### src/rtl/stopwatch_fnd_ctrl.sv
// stopwatch_fnd_ctrl: frame-coherent 4-digit common-anode 7-seg scanner for stopwatch time (SS.CC / HH.MM).
// Define LEADING_ZERO_BLANK_EN to blank a zero leftmost digit.
module stopwatch_fnd_ctrl #(
    parameter int SCAN_COUNT = 100_000,
    parameter int DOT_HALF   = 50
) (
    input  logic       clk,
    input  logic       reset,
    input  logic [6:0] i_msec,
    input  logic [5:0] i_sec,
    input  logic [5:0] i_min,
    input  logic [4:0] i_hour,
    input  logic       i_mode,
    output logic [3:0] o_fnd_comm,
    output logic [7:0] o_fnd_font
);
    localparam int CW = $clog2(SCAN_COUNT);

    logic [CW-1:0] scan_cnt;
    logic          scan_tick;
    logic [1:0]    sel;
    logic [6:0]    snap_msec;
    logic [5:0]    snap_sec;
    logic [5:0]    snap_min;
    logic [4:0]    snap_hour;
    logic          snap_mode;
    logic [15:0]   digits;
    logic [3:0]    dig;
    logic [7:0]    font;

    // A value above 99 cannot be shown as two digits, so both halves go blank.
    function automatic logic [7:0] split(input logic [6:0] v);
        return v > 7'd99 ? 8'hFF : {4'(v / 7'd10), 4'(v % 7'd10)};
    endfunction

    function automatic logic [7:0] seg(input logic [3:0] d);
        case (d)
            4'd0: return 8'hC0;
            4'd1: return 8'hF9;
            4'd2: return 8'hA4;
            4'd3: return 8'hB0;
            4'd4: return 8'h99;
            4'd5: return 8'h92;
            4'd6: return 8'h82;
            4'd7: return 8'hF8;
            4'd8: return 8'h80;
            4'd9: return 8'h90;
            default: return 8'hFF;
        endcase
    endfunction

    assign scan_tick = scan_cnt == CW'(SCAN_COUNT - 1);

    always_ff @(posedge clk or negedge reset) begin
        if (!reset) begin
            scan_cnt <= '0;
            sel      <= '0;
        end else begin
            scan_cnt <= scan_tick ? '0 : scan_cnt + 1'b1;
            if (scan_tick) sel <= sel + 1'b1;
        end
    end

    // Snapshot on the last-digit tick so the new frame starts with fresh, coherent values.
    always_ff @(posedge clk or negedge reset) begin
        if (!reset) begin
            snap_msec <= '0;
            snap_sec  <= '0;
            snap_min  <= '0;
            snap_hour <= '0;
            snap_mode <= 1'b0;
        end else if (scan_tick && sel == 2'd3) begin
            snap_msec <= i_msec;
            snap_sec  <= i_sec;
            snap_min  <= i_min;
            snap_hour <= i_hour;
            snap_mode <= i_mode;
        end
    end

    always_comb begin
        digits = {snap_mode ? split({2'b00, snap_hour}) : split({1'b0, snap_sec}),
                  snap_mode ? split({1'b0, snap_min})   : split(snap_msec)};
        dig    = digits[{sel, 2'b00} +: 4];
        font   = seg(dig);
`ifdef LEADING_ZERO_BLANK_EN
        if (sel == 2'd3 && dig == 4'd0) font = 8'hFF;
`endif
        if (sel == 2'd2 && snap_msec < 7'(DOT_HALF)) font[7] = 1'b0;
    end

    always_ff @(posedge clk or negedge reset) begin
        if (!reset) begin
            o_fnd_comm <= 4'hF;
            o_fnd_font <= 8'hFF;
        end else begin
            o_fnd_comm <= ~(4'b0001 << sel);
            o_fnd_font <= font;
        end
    end
endmodule

### config.mk
export PLATFORM = asap7
export DESIGN_NAME = stopwatch_fnd_ctrl
export DESIGN_NICKNAME = d
export VERILOG_FILES = /design/src/rtl/stopwatch_fnd_ctrl.sv
export SDC_FILE = /design/constraint.sdc
export NUM_CORES = 1
export LEC_CHECK = 0
export BUFFER_PORTS_ARGS = -buffer_cell BUFx2_ASAP7_75t_R
export CORE_UTILIZATION = 53
export CORNER = BC
export CTS_BUF_LIST = BUFx8_ASAP7_75t_R
export CTS_CLUSTER_SIZE = 12
export DETAILED_ROUTE_END_ITERATION = 16
export PLACE_DENSITY = 0.75
export SLEW_MARGIN = 10
export SYNTH_ARGS = -nofsm -noshare
export SYNTH_HDL_FRONTEND = slang
export SYNTH_SLANG_ARGS = --single-unit
### constraint.sdc
# times in ps, capacitances in fF
create_clock -name clk -period 280 [get_ports clk]
set_input_delay 28 -clock clk [delete_from_list [all_inputs] [get_ports clk]]
set_output_delay 28 -clock clk [all_outputs]
set_load 1 [all_outputs]
After elaboration in Yosys (flattened, before gate mapping) --
Memories as Yosys holds them, arrays and structs flattened. A register that Yosys moved wholly into a read port is not among the register bits. Cells that the tools add are included.
Storage, ports and cells: flip-flop bits (word level) 56, memory bits (read-only) 112, bits of input ports 27, output and inout bits 12, logic and storage cells 36, memories kept 1
Operators by class: add/subtract/negate cells 2, divide/modulo/power cells 8, order comparisons 2, equality and inequality tests 3, shift-type cells 2, mux-type cells 5, bitwise gates (word level) 1, reduce and logical (&&, ||, !) cells 3
Memory list:
- (no name shown) | words 16, bits a word 7, rd ports 1, clocked after memory_dff 1, write ports 0, line 37 | case (d)
Operators with widths (number):
- 8-bit 2-to-1 mux | 3
- 17-bit by 1-bit adder with 17-bit output, second input constant | 1
- 17-bit == test, second input constant | 1
- 17-bit 2-to-1 mux | 1
- 16-bit by 5-bit indexed part select with 4-bit output | 1
- 6-bit by 4-bit divider with 7-bit output, second input constant | 2
- 6-bit by 4-bit remainder unit with 7-bit output, second input constant | 2
- 5-bit by 4-bit divider with 7-bit output, second input constant | 1
- 7-bit by 4-bit divider with 7-bit output, second input constant | 1
- 7-bit greater-than comparator, second input constant | 1
- 7-bit by 6-bit < comparator with 1-bit output, second input constant | 1
- 5-bit by 4-bit remainder unit with 7-bit output, second input constant | 1
- 7-bit by 4-bit remainder unit with 7-bit output, second input constant | 1
- 2-bit == test, second input constant | 2
- 4-bit NOT | 1
- 1-bit by 2-bit << shifter with 4-bit output, first input constant | 1
- 2-bit by 1-bit adder with 2-bit output, second input constant | 1
- 1-bit logical AND | 2
- 1-bit logical NOT | 1
- 1-bit 2-to-1 mux | 1

Depth between registers and ports, before layout --
Gate-level depths: netlist of run 1.
depth in word-level cells 4, gate-level depth with buffers 11, mapped depth without buffers 9

Worst setup path before layout of run 1 --
OpenSTA, ideal clock, no wires.
path kind reg2reg, start register scan_cnt[0], end register scan_cnt[15], library setup time 14.6 ps, data arrival time 294.2 ps, required time 265.4 ps, path slack -28.8 ps, stages on the path, launching flop included 10, path buffers 0, clock period less this slack 308.8 ps, cells stage by stage DFFASRHQNx1 -> OR5x2 -> OR3x2 -> OR2x6 -> OR3x2 -> OR3x2 -> OR3x2 -> OR2x6 -> XOR2x2 -> AND2x2
On the way: cells in the longest elaborated chain, start to end 2, elaborated cells between the ends (all ways) 3, those cells by class add/sub (1); eq/ne (1); mux (1)
RTL lines:
- from (decl) | line 19 | logic [CW-1:0] scan_cnt;
- from (signal assigned) | line 59 | scan_cnt <= scan_tick ? '0 : scan_cnt + 1'b1;
- 17-bit by 1-bit adder with 17-bit output or 17-bit == test (tied branches) | line 59, 52
- 17-bit 2-to-1 mux (*) | line 59
Every way passes the cells marked *; elsewhere a longest branch is shown, timed or not. A chain may end at the register's enable or synchronous reset.

Worst setup path in the final report of run 1 --
start register snap_msec[2], end register o_fnd_font[3]
On the way: cells in the longest elaborated chain, start to end 4, elaborated cells between the ends (all ways) 6, those cells by class div (2); order compare (1); shift (1); mux (2)
RTL lines:
- from (decl) | line 22 | logic [6:0] snap_msec;
- from (signal assigned) | line 73 | snap_msec <= i_msec;
- 7-bit by 4-bit remainder unit with 7-bit output (tied with other cells) | line 33 | return v > 7'd99 ? 8'hFF : {4'(v / 7'd10), 4'(v % 7'd10)};
- 8-bit 2-to-1 mux (*) | line 33
- 8-bit 2-to-1 mux (*) | line 83 | snap_mode ? split({1'b0, snap_min}) : split(snap_msec)};
- 16-bit by 5-bit indexed part select with 4-bit output (*) | line 84 | dig = digits[{sel, 2'b00} +: 4];
- to (decl) | line 15 | output logic [7:0] o_fnd_font
Marks and branches as above.

==> results.txt, run 1 <==
After synthesis, the most frequently instantiated cells are DFFASRHQNx1, INVx1, AO21x1. The maximum clock frequency came out at 3590 MHz. At the worst endpoint, the required time is 306 ps. On the final layout, the worst clock skew is 3.19 ps. For the antenna cell count, the log shows 0.

Among all flip-flop cells after synthesis, the most frequent one is DFFASRHQNx1. In this run the worst path has a maximum fanout of 7. Dividing total power by cell area gives a power density of 5980 mW/mm2. The top layer reached by signal wires was M5. For the signal arrival time at the worst endpoint, the log shows 304 ps. By instance count, the leading cell after synthesis is DFFASRHQNx1. STA classifies the critical path endpoint as a flip-flop. Entering global routing, the biggest net connects 39 pins. The instance area at placement came out at 63.1 um2. The number of distinct standard cells referenced by the synthesized netlist was 40. The first global-routing pass estimated 1.57 mm of wire. The wire length on M3 was 496 um; the placeable core region was 97.1 um2. The transition time of the tightest slew-check pin was 142 ps. The run gives 3951 as the total via count after detailed routing. The post-layout minimum cycle time is 278 ps, and the post-synthesis cell area is 53.4 um2.

The half-perimeter wire length of the detailed placement result was 732 um. The number of sinks handled by clock tree synthesis is 56. The tools report the die outline area as 145 um2. The final net count was 555; the number of design-rule violations left by the first detailed-router iteration was 119. The final cell utilization of the core came out at 68.1%. Once layout is done, the placed cells without fillers occupy 66.1 um2. At the end of routability-driven placement, the weighted congestion stood at 0.583. Setup violations remaining at the end of the flow were counted as 0. 39 I/O pins were placed. Walking the worst path, the cells encountered are AND2x2, OA211x2, OR4x1, XNOR2x2, AO221x1, AO21x1, AND3x2, AND3x1, AO211x2.

Later-pin clock latency in the skew report: 39 ps. The tools report the maximum ir drop on the vdd rail as 2660 uV. The die extent in y came out at 12.0 um. TritonCTS built the clock tree. The path class of the lowest-slack min-delay path is input pin to flip-flop.

After clock tree synthesis, the clock-pin slew on the worst setup and hold paths is 17 ps. For this block, wires on M2 add up to 359 um. The critical path in this run is classified as flip-flop to flip-flop. In this run, synthesis produced a sequential element count of 56. A synthesized cell averages 0.138 um2.

The tools report the start point of the worst min-delay path as i_min[0]. Headroom to the max-slew limit came out at 55.7%. The fill cell total of the finished layout is 507, and the via count normalized by instance count is 6.57. The die is 12.0 um wide. For this run, the register share of the synthesized area comes to 39.8%. The tools report the final count of pins violating max slew as 0. Summed over its instances, the top area cell type makes up 39.8% of the synthesized netlist area.

The final count of hold timing violations was 0; the overall fraction of global-route tracks in use was 7.98%. Synthesis handed over a netlist of 387 instances. After detailed routing, the average wire length per cell comes to 1.60 um.

The routed design uses 79 um of M4 wire. Relative to the synthesized area, the layout overhead comes to 23.8%. The max-cap check violation count is 0. The standard cell with the maximum stage delay on the critical path was DFFASRHQNx1. Ranked by total cell area, the synthesized netlist is headed by DFFASRHQNx1, AO21x1, AND2x2, OA21x2, NAND2x1.

Before antenna repair, the detailed router went through 4 iterations. The tools report the number of global-route vias before repair as 3591. Setup repair after global routing could not meet its margin everywhere. The longest clock path from root to sink contains 2 buffers. For the remaining antenna violation count after routing, the log shows 0. The post-route fraction of the period consumed by the critical path is 99.4%. The final worst hold slack was 1.09 ps. The count of standard-cell rows came out at 36.

The sum of buffers and inverters on the critical path is 0, and the total global routing overflow is 0. For this run, the slowest stage of the critical path takes 60 ps. Share of synthesized flip-flops with an asynchronous set or reset: 100%. The tree is rooted in a BUFx8. The CTS H-tree depth is 2. The logs give 43.8 nW for the total leakage power and 5 for the number of buffers created by CTS.

Once the floorplan was initialized, standard cells occupied 55.0% of the core. The post-route netlist has 41.2% of its cells at a drive strength greater than 1. The run finished with clean final reports. Family with the most delay on the worst path: simple AND/OR/NAND/NOR gates. In the routed design, unresolved DRC markers number 0. The Yosys step of the flow raised 2 warnings.

Port buffering added 38 buffers. The worst register-to-register path begins at snap_msec[2]. The tools report the total wire length as 963 um. The largest total area in the synthesized netlist belongs to DFFASRHQNx1. In this run the worst setup path begins at snap_msec[2].

STA classifies the critical path startpoint as a flip-flop.
kinds of logic after synthesis:
kind of cell,count (synthesis),synth area share (%)
AO/OA/AOI/OAI,110,23.6
XOR/XNOR,14,4.21
adder cells (fa/ha/maj),3,0.737
buffers and inverters,61,6.25
flip-flops,56,39.8
other,1,0.0819
AND/OR/NAND/NOR,142,25.3
cells in the final DEF (no fill, tap or decap), types with 20 or more instances in the layout:
master,n
AND2x2,34
AO21x1,35
BUFx2,44
BUFx3,51
DFFASRHQNx1,56
INVx1,35
NAND2x1,23
OA21x2,20
TIEHIx1,56
metal layers:
metal,vias up,global-route usage [%]
M7,-,0
M6,0,0
M5,0,2.27
M4,28,1.98
M3,190,16.7
M2,2156,18.0
M1,1577,-
flip-flops by register name, indices dropped and copies added, names as in the netlist:
signal,flops
scan_cnt,17
o_fnd_font,8
snap_msec,7
snap_min,6
snap_sec,6
snap_hour,5
o_fnd_comm,4
sel,2
snap_mode,1
power by group:
| group | switching [W] | total (W) | leakage (nW) | internal [W] |
|---|---|---|---|---|
| Clock | 0.000108 | 0.000197 | 0.957 | 0.0000886 |
| Sequential | 0 | 0.000176 | 5.82 | 0.000176 |
| Combinational | 0.0000153 | 0.0000233 | 37.0 | 0.00000797 |
| Total | 0.000123 | 0.000395 | 43.8 | 0.000272 |
final timing paths:
kind	endpoint	slack, ps	depth (start not counted)
max	o_fnd_font[3]	2	9
min reg2reg	snap_hour[0]	48	2
max in group asynchronous	snap_sec[5]	196	2
min in group asynchronous	scan_cnt[15]	17	1
min	snap_min[0]	1	2
max reg2reg	o_fnd_font[3]	2	9
cell type report:
| class | instances | area, um2 | share of cell area, % |
|---|---|---|---|
| clock buffers | 5 | 0.875 | 1.32 |
| clock inverters | 3 | 0.262 | 0.397 |
| inverters | 38 | 1.71 | 2.58 |
| multi-input cells | 269 | 28.8 | 43.6 |
| flip-flops and latches | 56 | 21.2 | 32.1 |
| well taps | 72 | 2.10 | 3.18 |
| tie cells | 56 | 2.45 | 3.70 |
| repair buffers | 102 | 8.69 | 13.1 |
metrics by stage:
stage	worst slack [ps]	instances	total power (W)	TNS (ps)
detailed placement	2.94	573	0.000202	0
floorplan	-23.2	442	0.000187	-39.7
CTS	0.754	584	0.000397	0
finish	1.57	601	0.000395	0
global route	-4.16	601	0.000405	-14.7
global placement	5.20	573	0.000202	0
repair_timing:
action	in CTS	in global routing
endpoints found under the setup margin	1	6
hold endpoints to repair	3	3
setup buffers	0	14
hold buffers	3	3
pin swaps	1	24
resized for setup	0	9
Power figures use the tool's default switching activity.
==> inputs of run 2 (changes only) <==
--- a/config.mk
+++ b/config.mk
@@ -12,6 +12,7 @@
 export CTS_CLUSTER_SIZE = 12
 export DETAILED_ROUTE_END_ITERATION = 16
 export PLACE_DENSITY = 0.75
+export SETUP_SLACK_MARGIN = 5.0
 export SLEW_MARGIN = 10
 export SYNTH_ARGS = -nofsm -noshare
 export SYNTH_HDL_FRONTEND = slang
==> run 2 against run 1 <==
The run now ends with setup timing unresolved. Die area did not move. Sequential share of layout area increased by 0.14 points. Cell area down 0.44%. Cell count shrank 0.83%. Sequential power is essentially flat. Clock-buffer cell count unchanged. Non-clock buffer count is 5 lower. Critical path depth rose by 1. Clock skew rose by 0.074 ps. Fmax decreased by 1.2%. Utilization is 0.30 points lower. Critical endpoint unchanged. Largest cell class unchanged. Highest routed layer unchanged.
==> results.txt, run 2 (same netlist as run 1, synthesis figures left out) <==
The post-route fraction of the period consumed by the critical path is 101% (+1.2 points). The slack of the worst reg-to-reg path is -2 ps (-3 ps), and the die extent in y is 12.0 um (unchanged). The largest registers in the layout are scan_cnt: 17 flops, o_fnd_font: 8 flops, snap_msec: 7 flops.

The largest incremental delay on the critical path was 56 ps (-4 ps). Leaving out fill and tap cells, the most frequent cells in the layout are DFFASRHQNx1, TIEHIx1, BUFx3, BUFx2, INVx1. The total wire length is 988 um (+2.6%). The tightest min-delay check is of the input pin to flip-flop type. The logs give 3720 uV (+40%) for the maximum ir drop on the vdd rail and 1.66 mm (+5.7%) for the global-route wire length before repair. TritonCTS built the clock tree. The logs give 0.559 (-4.1%) for the weighted congestion at the end of routability-driven global placement and 3.26 ps (+0.0742 ps) for the clock skew. For the pin count of the biggest net entering global routing, the log shows 38 (-2.6%). Traced cell by cell, the critical path runs through BUFx4f, NAND2x1, OA21x2, OA21x2, NOR3x1, AO21x1, OR4x1, NAND3x1, AND4x1, AO211x2.

The logic depth of the worst register-to-register path came out at 10 (+1). The initial core utilization is 55.0% (unchanged), and the die span in x is 12.0 um (unchanged). For the post-route DRC violation count, the log shows 0 (unchanged). The worst setup path is captured at a flip-flop. Post-layout minimum cycle time: 282 ps (+3.40 ps). The most numerous cell on the critical path was OA21x2. The final count of hold timing violations is 0 (unchanged), and the via count normalized by instance count is 6.52 (-0.79%). The placeable core region is 97.1 um2 (unchanged), and the total global routing overflow is 0 (unchanged). The register with the most flip-flops in the final layout is scan_cnt.

The I/O pin count was 39 (unchanged). The tools report the total negative slack for setup checks as -1.83 ps (-1.83 ps). Number of design-rule violations left by the first detailed-router iteration: 130 (+9.2%). Die outline area: 145 um2 (unchanged).

The tools report the total leakage power as 43.7 nW (-0.22%). The critical path is of the flip-flop to flip-flop type. The count of buffers from port buffering is 38 (unchanged). The run finished, with violations left. The final worst hold slack is 0.875 ps (-0.217 ps). The tools report the root buffer cell as BUFx8. The tools report the antenna cell count as 0 (unchanged).

Flip-flop count of the largest register after layout: 17 (unchanged). The logs give 2 (unchanged) for the maximum clock path buffer count and 0 (unchanged) for the remaining antenna violation count after routing. The final net count was 550 (-0.90%); the power per standard cell area was 5960 mW/mm2 (-0.42%). The final reports fail on setup timing. The number of sinks handled by clock tree synthesis came out at 56 (unchanged). The worst slew margin relative to its limit came out at 56.1% (+0.42 points). The worst setup path is launched from a flip-flop. For the overall fraction of global-route tracks in use, the log shows 8.31% (+0.33 points). Setup repair after global routing could not meet its margin everywhere. The total via count after detailed routing was 3887 (-1.6%). The fraction of layout cells with a size suffix above 1 came out at 40.5% (-0.75 points).

The later-pin clock latency in the skew report is 39 ps (about the same). The worst hold path depth was 2 (unchanged). The fill cell total of the finished layout is 522 (+3.0%). For hold timing, the worst endpoint is snap_hour[3].

The total setup violations reported at the end of the flow is 1 (+1). The maximum clock frequency is 3550 MHz (-1.2%). The area growth from synthesis to final layout is 23.3%, and the transition time of the tightest slew-check pin is 140 ps (-1.35 ps).

For the count of standard-cell rows, the log shows 36 (unchanged). The routed wirelength normalized by instance count came out at 1.66 um (+3.5%). The half-perimeter wire length of the detailed placement result is 776 um (+5.9%). The start point of the worst min-delay path was i_hour[3].

The required time reported for the critical path endpoint is 305 ps (about the same). The final count of pins violating max slew was 0 (unchanged). For the setup slack of the critical path after layout, the log shows -1.83 ps (-3.40 ps). The startpoint of the worst-slack reg-to-reg timing path is snap_mode. For the max-cap check violation count, the log shows 0 (unchanged). For this design, the slowest cell found on the critical path is DFFASRHQNx1. The post-CTS clock slew at the launch and capture registers of the worst setup and hold paths was 17 ps (about the same); the CTS H-tree depth was 2 (unchanged). The end of the worst register-to-register path was o_fnd_font[3]. Number of buffers created by CTS: 5 (unchanged). The logs give 3768 (+4.9%) for the number of global-route vias before repair and 4 (unchanged) for the first-pass iteration count of the detailed router.

The worst-path maximum fanout was 13 (+6). The signal arrival time at the worst endpoint was 306 ps (+2 ps).
## run 2: power by group
group	total, W	leakage (nW)	switching (W)	internal (W)
logic	0.0000218	36.9	0.0000149	0.00000681
registers	0.000176	5.82	0	0.000176
clock network	0.000195	0.957	0.000106	0.0000886
total	0.000392	43.7	0.000121	0.000271
## run 2: cell type report
| type | count | area [um2] | area share (%) |
|---|---|---|---|
| clock inverters | 3 | 0.262 | 0.399 |
| clock buffers | 5 | 0.875 | 1.33 |
| repair buffers | 97 | 8.41 | 12.8 |
| multi-input cells | 269 | 28.8 | 43.8 |
| flip-flops and latches | 56 | 21.2 | 32.2 |
| well taps | 72 | 2.10 | 3.19 |
| inverters | 38 | 1.69 | 2.57 |
| tie cells | 56 | 2.45 | 3.72 |
## run 2: worst max-delay path by stage
| stage | from | to | slack (ps) | depth (start not counted) |
|---|---|---|---|---|
| after global placement | snap_msec[3] | o_fnd_font[3] | 5 | 9 |
| after floorplan | scan_cnt[1] | scan_cnt[15] | -23 | 9 |
| final | snap_mode | o_fnd_font[3] | -2 | 10 |
| after CTS | snap_mode | o_fnd_font[3] | -0.5 | 10 |
| after global routing | snap_mode | o_fnd_font[3] | -7 | 10 |
| after detailed placement | snap_msec[3] | o_fnd_font[3] | 0.07 | 9 |
## run 2: worst max-delay path, delay by kind of cell (launching register included)
family	cells	cell delay (ps)
buf+inv	1	26
flops	1	56
simple gates	5	106
compound gates	4	76
## run 2: metal layers
layer	routed length [um]	vias to the layer above	global-route usage, %
M7	0	-	0
M6	0	0	0
M5	23	0	1.74
M4	83	22	1.98
M3	521	190	18.0
M2	359	2108	18.6
M1	-	1567	-
## run 2: metrics by stage
stage	total power (W)	setup slack (ps)	cell area [um2]	utilization, %	cells
global route	0.000405	-6.66	65.8	67.8	596
floorplan	0.000187	-23.2	55.9	-	442
finish	0.000392	-1.83	65.8	67.8	596
CTS	0.000394	-0.465	65.6	67.6	594
detailed placement	0.000202	0.0738	64.1	66.0	582
global placement	0.000202	4.84	64.1	66.0	582
## run 2: repair_timing
action | CTS | global route
setup endpoints to repair | 5 | 7
pin swaps | 11 | 8
setup buffers | 4 | 1
hold buffers | 0 | 1
endpoints found under the hold margin | 0 | 1
cloned | 0 | 0
resized for setup | 1 | 1
